$ cat src/rtl/hs_lane_sequencer.sv
// HS data-lane sequencer: HS-zero, sync byte, handshaked payload, HS-trail into the DEFF DDR flop.
// Optional macro HS_MSB_FIRST_EN selects MSB-first bit order (default LSB first).
module hs_lane_sequencer #(
  parameter int unsigned ZERO_CYCLES  = 8,
  parameter int unsigned TRAIL_CYCLES = 4,
  parameter logic [7:0]  SYNC_BYTE    = 8'hB8
) (
  input  logic       TX_DDR_clk,
  input  logic       TX_rst_n,
  input  logic       HS_req,
  input  logic [7:0] Byte_data,
  input  logic       Byte_valid,
  output logic       Byte_ready,
  output logic       Enable,
  output logic       Serial_B1,
  output logic       Serial_B2,
  output logic       HS_busy
);

  typedef enum logic [2:0] {IDLE, ZERO, SYNC, DATA, TRAIL} state_t;

  localparam logic [7:0] ZERO_LAST  = 8'(ZERO_CYCLES - 1);
  localparam logic [7:0] TRAIL_LAST = 8'(TRAIL_CYCLES - 1);

  state_t     state;
  logic [1:0] pair_cnt;
  logic [7:0] cyc_cnt;
  logic [7:0] shift_reg;
  logic       req_seen;

  // Returns {Serial_B1, Serial_B2} for pair k of byte b.
  function automatic logic [1:0] pair_bits(input logic [7:0] b, input logic [1:0] k);
`ifdef HS_MSB_FIRST_EN
    return {b[3'd7 - {k, 1'b0}], b[3'd6 - {k, 1'b0}]};
`else
    return {b[{k, 1'b0}], b[{k, 1'b1}]};
`endif
  endfunction

  assign Byte_ready = ((state == SYNC) || (state == DATA)) && (pair_cnt == 2'd3);

  // A request seen in IDLE is latched first, so ZERO starts one edge after sampling.
  always_ff @(posedge TX_DDR_clk) begin
    if (!TX_rst_n) begin
      state     <= IDLE;
      pair_cnt  <= '0;
      cyc_cnt   <= '0;
      shift_reg <= '0;
      req_seen  <= 1'b0;
      Enable    <= 1'b0;
      Serial_B1 <= 1'b0;
      Serial_B2 <= 1'b0;
      HS_busy   <= 1'b0;
    end else begin
      unique case (state)
        IDLE: begin
          if (req_seen) begin
            state                  <= ZERO;
            req_seen               <= 1'b0;
            cyc_cnt                <= '0;
            Enable                 <= 1'b1;
            HS_busy                <= 1'b1;
            {Serial_B1, Serial_B2} <= 2'b00;
          end else begin
            req_seen <= HS_req;
          end
        end
        ZERO: begin
          if (cyc_cnt == ZERO_LAST) begin
            state                  <= SYNC;
            shift_reg              <= SYNC_BYTE;
            pair_cnt               <= '0;
            {Serial_B1, Serial_B2} <= pair_bits(SYNC_BYTE, 2'd0);
          end else begin
            cyc_cnt <= cyc_cnt + 8'd1;
          end
        end
        SYNC, DATA: begin
          if (pair_cnt != 2'd3) begin
            pair_cnt               <= pair_cnt + 2'd1;
            {Serial_B1, Serial_B2} <= pair_bits(shift_reg, pair_cnt + 2'd1);
          end else if (Byte_valid) begin
            state                  <= DATA;
            shift_reg              <= Byte_data;
            pair_cnt               <= '0;
            {Serial_B1, Serial_B2} <= pair_bits(Byte_data, 2'd0);
          end else begin
            // Trail level is the inverse of the last bit sent, which sits in Serial_B2.
            state     <= TRAIL;
            cyc_cnt   <= '0;
            Serial_B1 <= ~Serial_B2;
            Serial_B2 <= ~Serial_B2;
          end
        end
        TRAIL: begin
          if (cyc_cnt == TRAIL_LAST) begin
            state     <= IDLE;
            Enable    <= 1'b0;
            HS_busy   <= 1'b0;
            Serial_B1 <= 1'b0;
            Serial_B2 <= 1'b0;
          end else begin
            cyc_cnt <= cyc_cnt + 8'd1;
          end
        end
        default: state <= IDLE;
      endcase
    end
  end

endmodule
$ cat config.mk
export PLATFORM = ihp-sg13g2
export DESIGN_NAME = hs_lane_sequencer
export DESIGN_NICKNAME = d
export VERILOG_FILES = /design/src/rtl/hs_lane_sequencer.sv
export SDC_FILE = /design/constraint.sdc
export NUM_CORES = 1
export LEC_CHECK = 0
export ABC_AREA = 1
export BUFFER_PORTS_ARGS = -buffer_cell sg13g2_buf_2
export CAP_MARGIN = 0
export CORE_MARGIN = 22
export CORE_UTILIZATION = 50
export CTS_CLUSTER_SIZE = 4
export DETAILED_ROUTE_END_ITERATION = 12
export GPL_TIMING_DRIVEN = 0
export PLACE_DENSITY = 0.77
export SLEW_MARGIN = 20
export SYNTH_ARGS = -nofsm -noshare
export SYNTH_HDL_FRONTEND = slang
export SYNTH_SLANG_ARGS = --single-unit
$ cat constraint.sdc
create_clock -name TX_DDR_clk -period 2.54 [get_ports TX_DDR_clk]
set_input_delay 0.508 -clock TX_DDR_clk [delete_from_list [all_inputs] [get_ports TX_DDR_clk]]
set_output_delay 0.508 -clock TX_DDR_clk [all_outputs]
set_load 0.05 [all_outputs]
==> reports/qor.txt, run 1 <==
Setup CP Type -> reg -> out
switching pwr -> 0.3706 mW
antenna violations before repair -> 0
ant diodes -> 0
clock share of power -> 12.7%
Tcrit/Tclk final -> 61.49%
main combinational cell family by area after synthesis -> simple AND/OR/NAND/NOR gates
CTS tree -> done
Period minus WS final -> 1.562 ns
die area -> 13180 sq um
Pleak -> 129.6 nW
crit path launch type -> flip-flop
overall power -> 1.189 mW
crit path max fanout -> 8
Comb power frac -> 34.8%
Nets -> 242
Seq pwr share -> 52.5%
Fin Hold WS -> 0.2982 ns
Required @ worst endpoint -> 2.03 ns
internal power -> 0.8186 mW
Post-DRT Antenna Nets -> 0
Die Width -> 114.8 microns
Cells after DPL -> 223
Root Driver -> buf_4
Cell Area, Placed -> 2823 sq um
Initial Util -> 52.19%
Setup Fix Bufs, Post-CTS -> 0
relative slew slack -> 89.11%
most common cell after layout, fill and taps aside -> nand2_1
crit path launch -> state[1]$_SDFFE_PN0P_
global-route wire length before repair -> 6494 microns
FMAX -> 640.2 MHz
Total Routing Usage GR -> 4.517%
HP Class -> reg -> reg
hold_buf cts -> 0
worst skew pair latency -> 0.19 ns
final setup TNS -> 0 ns
CTS H-Tree Depth -> 2
hold path cells -> 2
Worst Clk Skew -> 0.005486 ns
Compound-Gate Fraction of Synth Area -> 13.11%
Fin. Hold Viols -> 0
port bufs -> 15
CTS clk-pin slew, worst paths -> 0.05 ns
clk buf depth -> 2
CTS Buf Count -> 5
drt first pass iters -> 4
Cell variety after synth -> 25
reg2reg path depth -> 11
Rows -> 18
maxcap violations -> 0
status -> completed
Die Ht -> 114.8 microns
sw frac -> 31.16%
DR iter-0 viols -> 51
vias in the first global route -> 1175
xor/xnor share of the synthesized area -> 2.896%
max reg flops -> 8
core area -> 4801 sq um
sequential share of the synthesized area -> 44.97%
Non-Filler Instances -> 229
CP endpoint kind -> output pin
flops & latches, synth -> 23
worst r2r src -> state[2]$_SDFFE_PN0P_
largest net degree at the start of global routing -> 9
Worst-Margin Slew -> 0.2730 ns
Setup-failing EPs final -> 0
Clock Sinks -> 23
share of cells above drive strength 1 -> 16.16%
vias after detailed routing -> 1140
crit path DAT -> 1.05 ns
wirelength, routed -> 3918 microns
DRC Markers -> 0
Tapcells -> 0
Synth Flop Type -> dfrbpq_1
Placer Congestion -> 0.4784
vias per cell -> 4.978
Design Area, Final -> 2901 sq um
Syn Inst Count -> 183
RSZ-0062 raised after global routing -> no
Hold Path Origin -> shift_reg[3]$_SDFFE_PN0P_
# IOs -> 17
most frequent cells in the layout -> nand2_1 (34), a21oi_1 (27), dfrbpq_1 (23), tiehi (23), inv_1 (21)
worst setup margin -> 0.9780 ns
Post-CTS Resized -> 0
Final Util -> 60.43%
Area Overhead vs Synth -> 15.79%
max-fanout violation count -> 0
Pwr Density -> 409.9 nW/um^2
post-synthesis mux area share -> 0%
Place WS -> 1.059 ns
Avg Inst Size Synth -> 13.69 sq um
post-synthesis simple-gate area fraction -> 31.06%
VDD IR max -> 3.889 mV
Post-Syn Area -> 2506 sq um
Final Slew Violations -> 0
Avg WL per Cell -> 17.11 microns
grt total ovfl -> 0
yosys warns -> 1
HPWL after DPL -> 3163 microns
worst max-delay path: stages, from the launching register on:
cell,delay [ns]
dfrbpq_1,0.21
inv_2,0.04
nor2_2,0.07
buf_8,0.09
buf_1,0.16
inv_1,0.08
nor2_1,0.06
buf_2,0.15
Yosys cell counts (2+ instances only):
| library cell | count | area, sq um |
|---|---|---|
| inv_1 | 20 | 108.9 |
| dfrbpq_1 | 23 | 1127 |
| nor2_1 | 16 | 116.1 |
| nand3_1 | 7 | 63.50 |
| a21oi_1 | 27 | 244.9 |
| nand2_1 | 34 | 246.8 |
| nand2b_1 | 9 | 81.65 |
| nand4_1 | 3 | 32.66 |
| xor2_1 | 2 | 29.03 |
| nor3_1 | 6 | 54.43 |
| buf_1 | 3 | 21.77 |
| xnor2_1 | 3 | 43.55 |
| o21ai_1 | 8 | 72.58 |
| nand2_2 | 7 | 76.20 |
| nor2_2 | 3 | 32.66 |
| buf_8 | 2 | 47.17 |
| inv_2 | 2 | 14.52 |
layer usage:
metal / part of all wire (%) / wire [microns] / track usage (%)
Metal2: 56 / 2177 / 11.36
Metal5: 0 / 0 / 0
Metal3: 43 / 1688 / 7.239
Metal4: 1.3 / 52 / 0
worst paths after layout:
check	to	slack, ns
min reg2reg	shift_reg[3]$_SDFFE_PN0P_	0.30
max reg2reg	shift_reg[5]$_SDFFE_PN0P_	1.18
max	Byte_ready	0.98
min	shift_reg[3]$_SDFFE_PN0P_	0.30
power by group through the flow:
| stage | sequential [mW] | combinational, mW | clock (mW) |
|---|---|---|---|
| finish | 0.624 | 0.414 | 0.151 |
| global route | 0.628 | 0.466 | 0.171 |
| CTS | 0.624 | 0.420 | 0.157 |
| detailed placement | 0.631 | 0.419 | 0 |
| global placement | 0.629 | 0.405 | 0 |
| floorplan | 0.639 | 0.310 | 0 |
kinds of logic after synthesis:
family / count (synthesis)
buf+inv: 27
xor+xnor: 5
simple gates: 91
flops: 23
compound gates: 36
other cells: 1
layout make-up:
cell class                      count  area (sq um)
Buffer                              5         68.95
Clock buffer                        5         72.58
Clock inverter                      1         5.443
Fill cell                         272          1900
Inverter                           22         123.4
Multi-Input combinational cell    132          1179
Sequential cell                    23          1127
Tie cell                           23         166.9
Timing Repair Buffer               18         157.9
No activity file was read; power rests on OpenSTA's default activity.
==> run 2: changes to the inputs <==
- PLACE_DENSITY: 0.77 -> 0.8
- clock period: 2.54 -> 1.4 ns (I/O delays scaled with it)
==> run 2 against run 1 <==
  * Final cell count stayed put
  * Sequential share of layout area hardly changed
  * Hold slack got worse by 0.011 ns
  * Cell area rose by 0.19%
  * Global-route usage up 0.26 points
  * Combinational power is 84% higher
  * Via count up 2.0%
  * Critical path depth stayed put
  * Clock-buffer cell count stayed put
  * Non-clock buffer count is the same
  * Routed wire length rose by 0.61%
  * Critical endpoint unchanged
  * Highest routed layer unchanged
==> reports/qor.txt, run 2 (synthesized netlist as in run 1, its figures left out) <==
Pwr Density -> 746.3 nW/um^2
Placer Congestion -> 0.4857
status -> completed
worst r2r src -> state[2]$_SDFFE_PN0P_
wirelength, routed -> 3942 microns
maxcap violations -> 0
FMAX -> 774.0 MHz
Period minus WS final -> 1.292 ns
Hold Path Origin -> Byte_data[6]
Worst-Margin Slew -> 0.2737 ns
worst skew pair latency -> 0.19 ns
CTS Buf Count -> 5
CTS H-Tree Depth -> 2
slowest CP cell -> dfrbpq_1
overall power -> 2.169 mW
fill cell count -> 268
relative slew slack -> 89.08%
max reg flops -> 8
CP endpoint kind -> output pin
crit-path leading delay family -> buffers and inverters
vias in the first global route -> 1241
Required @ worst endpoint -> 1.12 ns
share of cells above drive strength 1 -> 17.47%
Root Driver -> buf_4
drt first pass iters -> 4
worst-path cell chain -> inv_2, nor2_2, buf_8, buf_2, inv_1, nor2_1, buf_2
HP Class -> in -> reg
Fin. Hold Viols -> 0
vias per cell -> 5.079
antenna violations before repair -> 0
vias after detailed routing -> 1163
core area -> 4801 sq um
most common cell after layout, fill and taps aside -> nand2_1
Cell Area, Placed -> 2823 sq um
grt total ovfl -> 0
Tcrit/Tclk final -> 92.28%
Final Slew Violations -> 0
Die Width -> 114.8 microns
Setup-failing EPs final -> 0
final setup TNS -> 0 ns
max-fanout violation count -> 0
most frequent cells in the layout -> nand2_1 (34), a21oi_1 (27), tiehi (23)
port bufs -> 15
Tapcells -> 0
crit path DAT -> 1.01 ns
DR iter-0 viols -> 46
CTS tree -> done
RR Endpoint -> shift_reg[4]$_SDFFE_PN0P_
reg2reg path depth -> 11
Post-DRT Antenna Nets -> 0
Area Overhead vs Synth -> 16.00%
Clock Sinks -> 23
Final Util -> 60.54%
Total Routing Usage GR -> 4.777%
Setup Fix Bufs, Post-CTS -> 0
Rows -> 18
largest net degree at the start of global routing -> 9
HPWL after DPL -> 3168 microns
DRC Markers -> 0
CTS clk-pin slew, worst paths -> 0.04 ns
crit path launch type -> flip-flop
Avg WL per Cell -> 17.21 microns
reg2reg setup slack -> 0.12 ns
clk buf depth -> 2
ant diodes -> 0
Pleak -> 129.0 nW
die area -> 13180 sq um
Setup CP Type -> reg -> out
Initial Util -> 52.19%
CP peak stage delay -> 0.22 ns
Nets -> 242
RSZ-0062 raised after global routing -> no
Hold EP -> shift_reg[6]$_SDFFE_PN0P_
VDD IR max -> 17.22 mV
hold path cells -> 3
worst path bufs/invs -> 5
Worst Clk Skew -> 0.005795 ns
Die Ht -> 114.8 microns
crit-path most repeated cell -> buf_2
# IOs -> 17
crit path max fanout -> 8
Design Area, Final -> 2907 sq um
global-route wire length before repair -> 6796 microns
[run 2: changes by cell type in the layout (fill, tap and decap cells not counted)]
cell,previous run,this run
dfrbpq_1,23,22
buf_1,6,4
buf_2,15,17
dfrbpq_2,0,1
[run 2: worst reg2reg max path: stages (launching register included)]
cell,delay [ns]
dfrbpq_2,0.22
nor2_2,0.06
buf_8,0.08
buf_2,0.11
nand2_2,0.04
inv_1,0.04
nor3_2,0.12
nand2_2,0.13
buf_8,0.10
buf_2,0.11
o21ai_1,0.10
a21oi_1,0.05
[run 2: repair_timing]
action,CTS,global route
gates resized for setup,1,2
hold buffers,0,0
setup endpoints to repair,2,6
[run 2: worst max-delay path by stage]
stage	to	cells past startpoint	slack, ns	start
final	Byte_ready	7	0.11	state[1]$_SDFFE_PN0P_
after global routing	shift_reg[4]$_SDFFE_PN0P_	12	0.02	state[1]$_SDFFE_PN0P_
after CTS	pair_cnt[1]$_SDFFE_PN0P_	12	0.03	state[1]$_SDFFE_PN0P_
after detailed placement	shift_reg[4]$_SDFFE_PN0P_	11	0.004	state[2]$_SDFFE_PN0P_
after global placement	cyc_cnt[7]$_SDFFE_PN0P_	7	0.25	Byte_valid
after floorplan	Byte_ready	5	0.38	state[1]$_SDFFE_PN0P_
[run 2: metrics by stage]
stage               worst slack, ns  instances  hold slack, ns
floorplan                    0.3783        205          0.2644
global placement             0.2528        220          0.2756
detailed placement         0.003527        223          0.2891
CTS                         0.03043        229          0.2774
global route                0.02402        229          0.2750
finish                       0.1081        229          0.2868
[run 2: per-layer routing]
layer   track usage (%)  wire, microns  up-vias
Metal3            6.986           1674       15
Metal5                0              0        -
Metal2            12.92           2209      474
Metal1                -              -      674
Metal4                0             58        0
[run 2: where the power goes]
group / total (mW) / internal (mW) / switching, mW
Clock: 0.274 / 0.134 / 0.140
Sequential: 1.14 / 1.07 / 0.0667
Combinational: 0.760 / 0.291 / 0.469
Total: 2.17 / 1.49 / 0.676
[run 2: area by class of cell]
cell class / count / area (sq um) / share of cell area [%]
Clock buffer: 5 / 72.58 / 2.497
Inverter: 22 / 123.4 / 4.245
Timing Repair Buffer: 18 / 161.5 / 5.556
Clock inverter: 1 / 5.443 / 0.1873
Buffer: 5 / 68.95 / 2.372
Sequential cell: 23 / 1129 / 38.83
Tie cell: 23 / 166.9 / 5.743
Multi-Input combinational cell: 132 / 1179 / 40.57
==> run 3: changes to the inputs <==
- PLACE_DENSITY: 0.8 -> 0.81
==> run 3 against run 2 <==
  * Sequential cell count is the same
  * Clock-buffer cell count is the same
  * Maximum frequency grew 0.81%
  * Clock power shrank 1%
  * Via count shrank 2.5%
  * Non-clock buffer count is the same
  * Routed wire length shrank 0.33%
  * Sequential power is essentially flat
  * Global-route usage shrank 0.081 points
  * Critical path type is now reg -> reg
  * Register-to-register slack is essentially flat
  * Sequential share of layout area is the same
  * Worst setup slack gained 0.010 ns
==> reports/qor.txt, run 3 (synthesized netlist as in run 1, its figures left out) <==
clock share of power -> 12.4%
worst-path cell chain -> inv_2, nor2_2, buf_8, buf_2, nand2_2, inv_1, nor3_2, nand2_2, buf_8, buf_2, o21ai_1, a21oi_1
core area -> 4801 sq um
area taken by multi-input logic gates -> 1179 sq um
Pleak -> 126.7 nW
Metal3 WL post-DR -> 1775 microns
slowest CP cell -> dfrbpq_1
max-fanout violation count -> 0
internal power -> 1.494 mW
reg2reg setup slack -> 0.12 ns
max reg flops -> 8
vias per cell -> 4.952
Setup-failing EPs final -> 0
vias in the first global route -> 1280
die area -> 13180 sq um
RSZ-0062 raised after global routing -> no
Cells after DPL -> 223
hold path cells -> 3
Post-CTS Resized -> 1
overall power -> 2.168 mW
CTS clk-pin slew, worst paths -> 0.04 ns
Root Driver -> buf_4
Total Routing Usage GR -> 4.696%
Design Area, Final -> 2907 sq um
DRT Metal2 WL -> 2116 microns
most used routing layer -> Metal2
ant diodes -> 0
switching pwr -> 0.6746 mW
VDD IR max -> 5.614 mV
status -> completed
Tapcells -> 0
relative slew slack -> 88.18%
DRC Markers -> 0
Period minus WS final -> 1.281 ns
fill cell count -> 279
maxcap violations -> 0
# IOs -> 17
CP endpoint kind -> flip-flop
Avg WL per Cell -> 17.16 microns
Setup CP Type -> reg -> reg
largest net degree at the start of global routing -> 9
Nets -> 242
Die Ht -> 114.8 microns
routed wl Metal4 -> 37 microns
Hold Path Origin -> Byte_data[6]
reg2reg path depth -> 12
port bufs -> 15
Worst-Margin Slew -> 0.2963 ns
Area Overhead vs Synth -> 16.00%
crit path max fanout -> 8
Required @ worst endpoint -> 1.47 ns
Tcrit/Tclk final -> 91.54%
hold_buf cts -> 0
Fin. Hold Viols -> 0
GR Util Metal2 -> 11.89%
crit path DAT -> 1.35 ns
most frequent cells in the layout -> nand2_1 (34), a21oi_1 (27), tiehi (23)
CP peak stage delay -> 0.21 ns
Worst Clk Skew -> 0.002456 ns
Comb power frac -> 35.2%
worst skew pair latency -> 0.19 ns
RR Endpoint -> shift_reg[4]$_SDFFE_PN0P_
HP Class -> in -> reg
Die Width -> 114.8 microns
grt total ovfl -> 0
vias after detailed routing -> 1134
DR iter-0 viols -> 35
share of cells above drive strength 1 -> 17.47%
Setup Fix Bufs, Post-CTS -> 0
Pwr Density -> 746.0 nW/um^2
Initial Util -> 52.19%
Metal3 GRT Util -> 7.465%
Rows -> 18
FMAX -> 780.3 MHz
Final Slew Violations -> 0
global-route wire length before repair -> 6876 microns
HPWL after DPL -> 3116 microns
most common cell after layout, fill and taps aside -> nand2_1
CTS Buf Count -> 5
Placer Congestion -> 0.4925
sw frac -> 31.11%
CTS H-Tree Depth -> 2
CTS tree -> done
final setup TNS -> 0 ns
Seq pwr share -> 52.4%
Hold EP -> shift_reg[6]$_SDFFE_PN0P_
worst r2r src -> state[1]$_SDFFE_PN0P_
drt first pass iters -> 4
Clock Sinks -> 23
wirelength, routed -> 3929 microns
crit path launch type -> flip-flop
global-route Metal4 utilization -> 0%
clk buf depth -> 2
Cell Area, Placed -> 2823 sq um
antenna violations before repair -> 0
Reg area -> 1129 sq um
Post-DRT Antenna Nets -> 0
Non-Filler Instances -> 229
## run 3: through the flow
stage | utilization (%) | setup WS [ns] | hold WS [ns]
final | 60.54 | 0.1185 | 0.2752
after global routing | 60.54 | 0.01803 | 0.2623
after CTS | 60.47 | 0.01051 | 0.2681
after detailed placement | 58.81 | -0.03095 | 0.2783
after global placement | 58.35 | 0.2587 | 0.2740
after floorplan | - | 0.3783 | 0.2644
## run 3: layout make-up
type,instances,share of cell area (%)
Multi-Input combinational cell,132,40.57
Sequential cell,23,38.83
Tie cell,23,5.743
Timing Repair Buffer,18,5.556
Inverter,22,4.245
Clock buffer,5,2.497
Buffer,5,2.372
Clock inverter,1,0.1873
## run 3: metal layers
layer / up-vias / part of all wire, %
Metal1: 675 / -
Metal2: 452 / 54
Metal3: 7 / 45
Metal4: 0 / 0.94
Metal5: - / 0
## run 3: worst max path at each step
| stage | from | to | slack [ns] | cells after the start |
|---|---|---|---|---|
| floorplan | state[1]$_SDFFE_PN0P_ | Byte_ready | 0.38 | 5 |
| global placement | Byte_valid | cyc_cnt[7]$_SDFFE_PN0P_ | 0.26 | 7 |
| detailed placement | state[2]$_SDFFE_PN0P_ | shift_reg[4]$_SDFFE_PN0P_ | -0.03 | 11 |
| CTS | state[2]$_SDFFE_PN0P_ | shift_reg[4]$_SDFFE_PN0P_ | 0.01 | 11 |
| global route | state[2]$_SDFFE_PN0P_ | shift_reg[4]$_SDFFE_PN0P_ | 0.02 | 11 |
| finish | state[1]$_SDFFE_PN0P_ | shift_reg[4]$_SDFFE_PN0P_ | 0.12 | 12 |
## run 3: critical path: cells and delay by family, from the launching register on
kind            cells  cell delay (ns)
buf+inv             6             0.49
simple gates        4             0.32
flops               1             0.21
compound gates      2             0.14
## run 3: power groups by stage
stage	logic (mW)	registers (mW)	clock network [mW]
2_1_floorplan	0.563	1.16	0
3_3_place_gp	0.730	1.14	0
3_5_place_dp	0.752	1.15	0
4_1_cts	0.755	1.14	0.283
5_1_grt	0.867	1.15	0.303
6_report	0.764	1.14	0.270
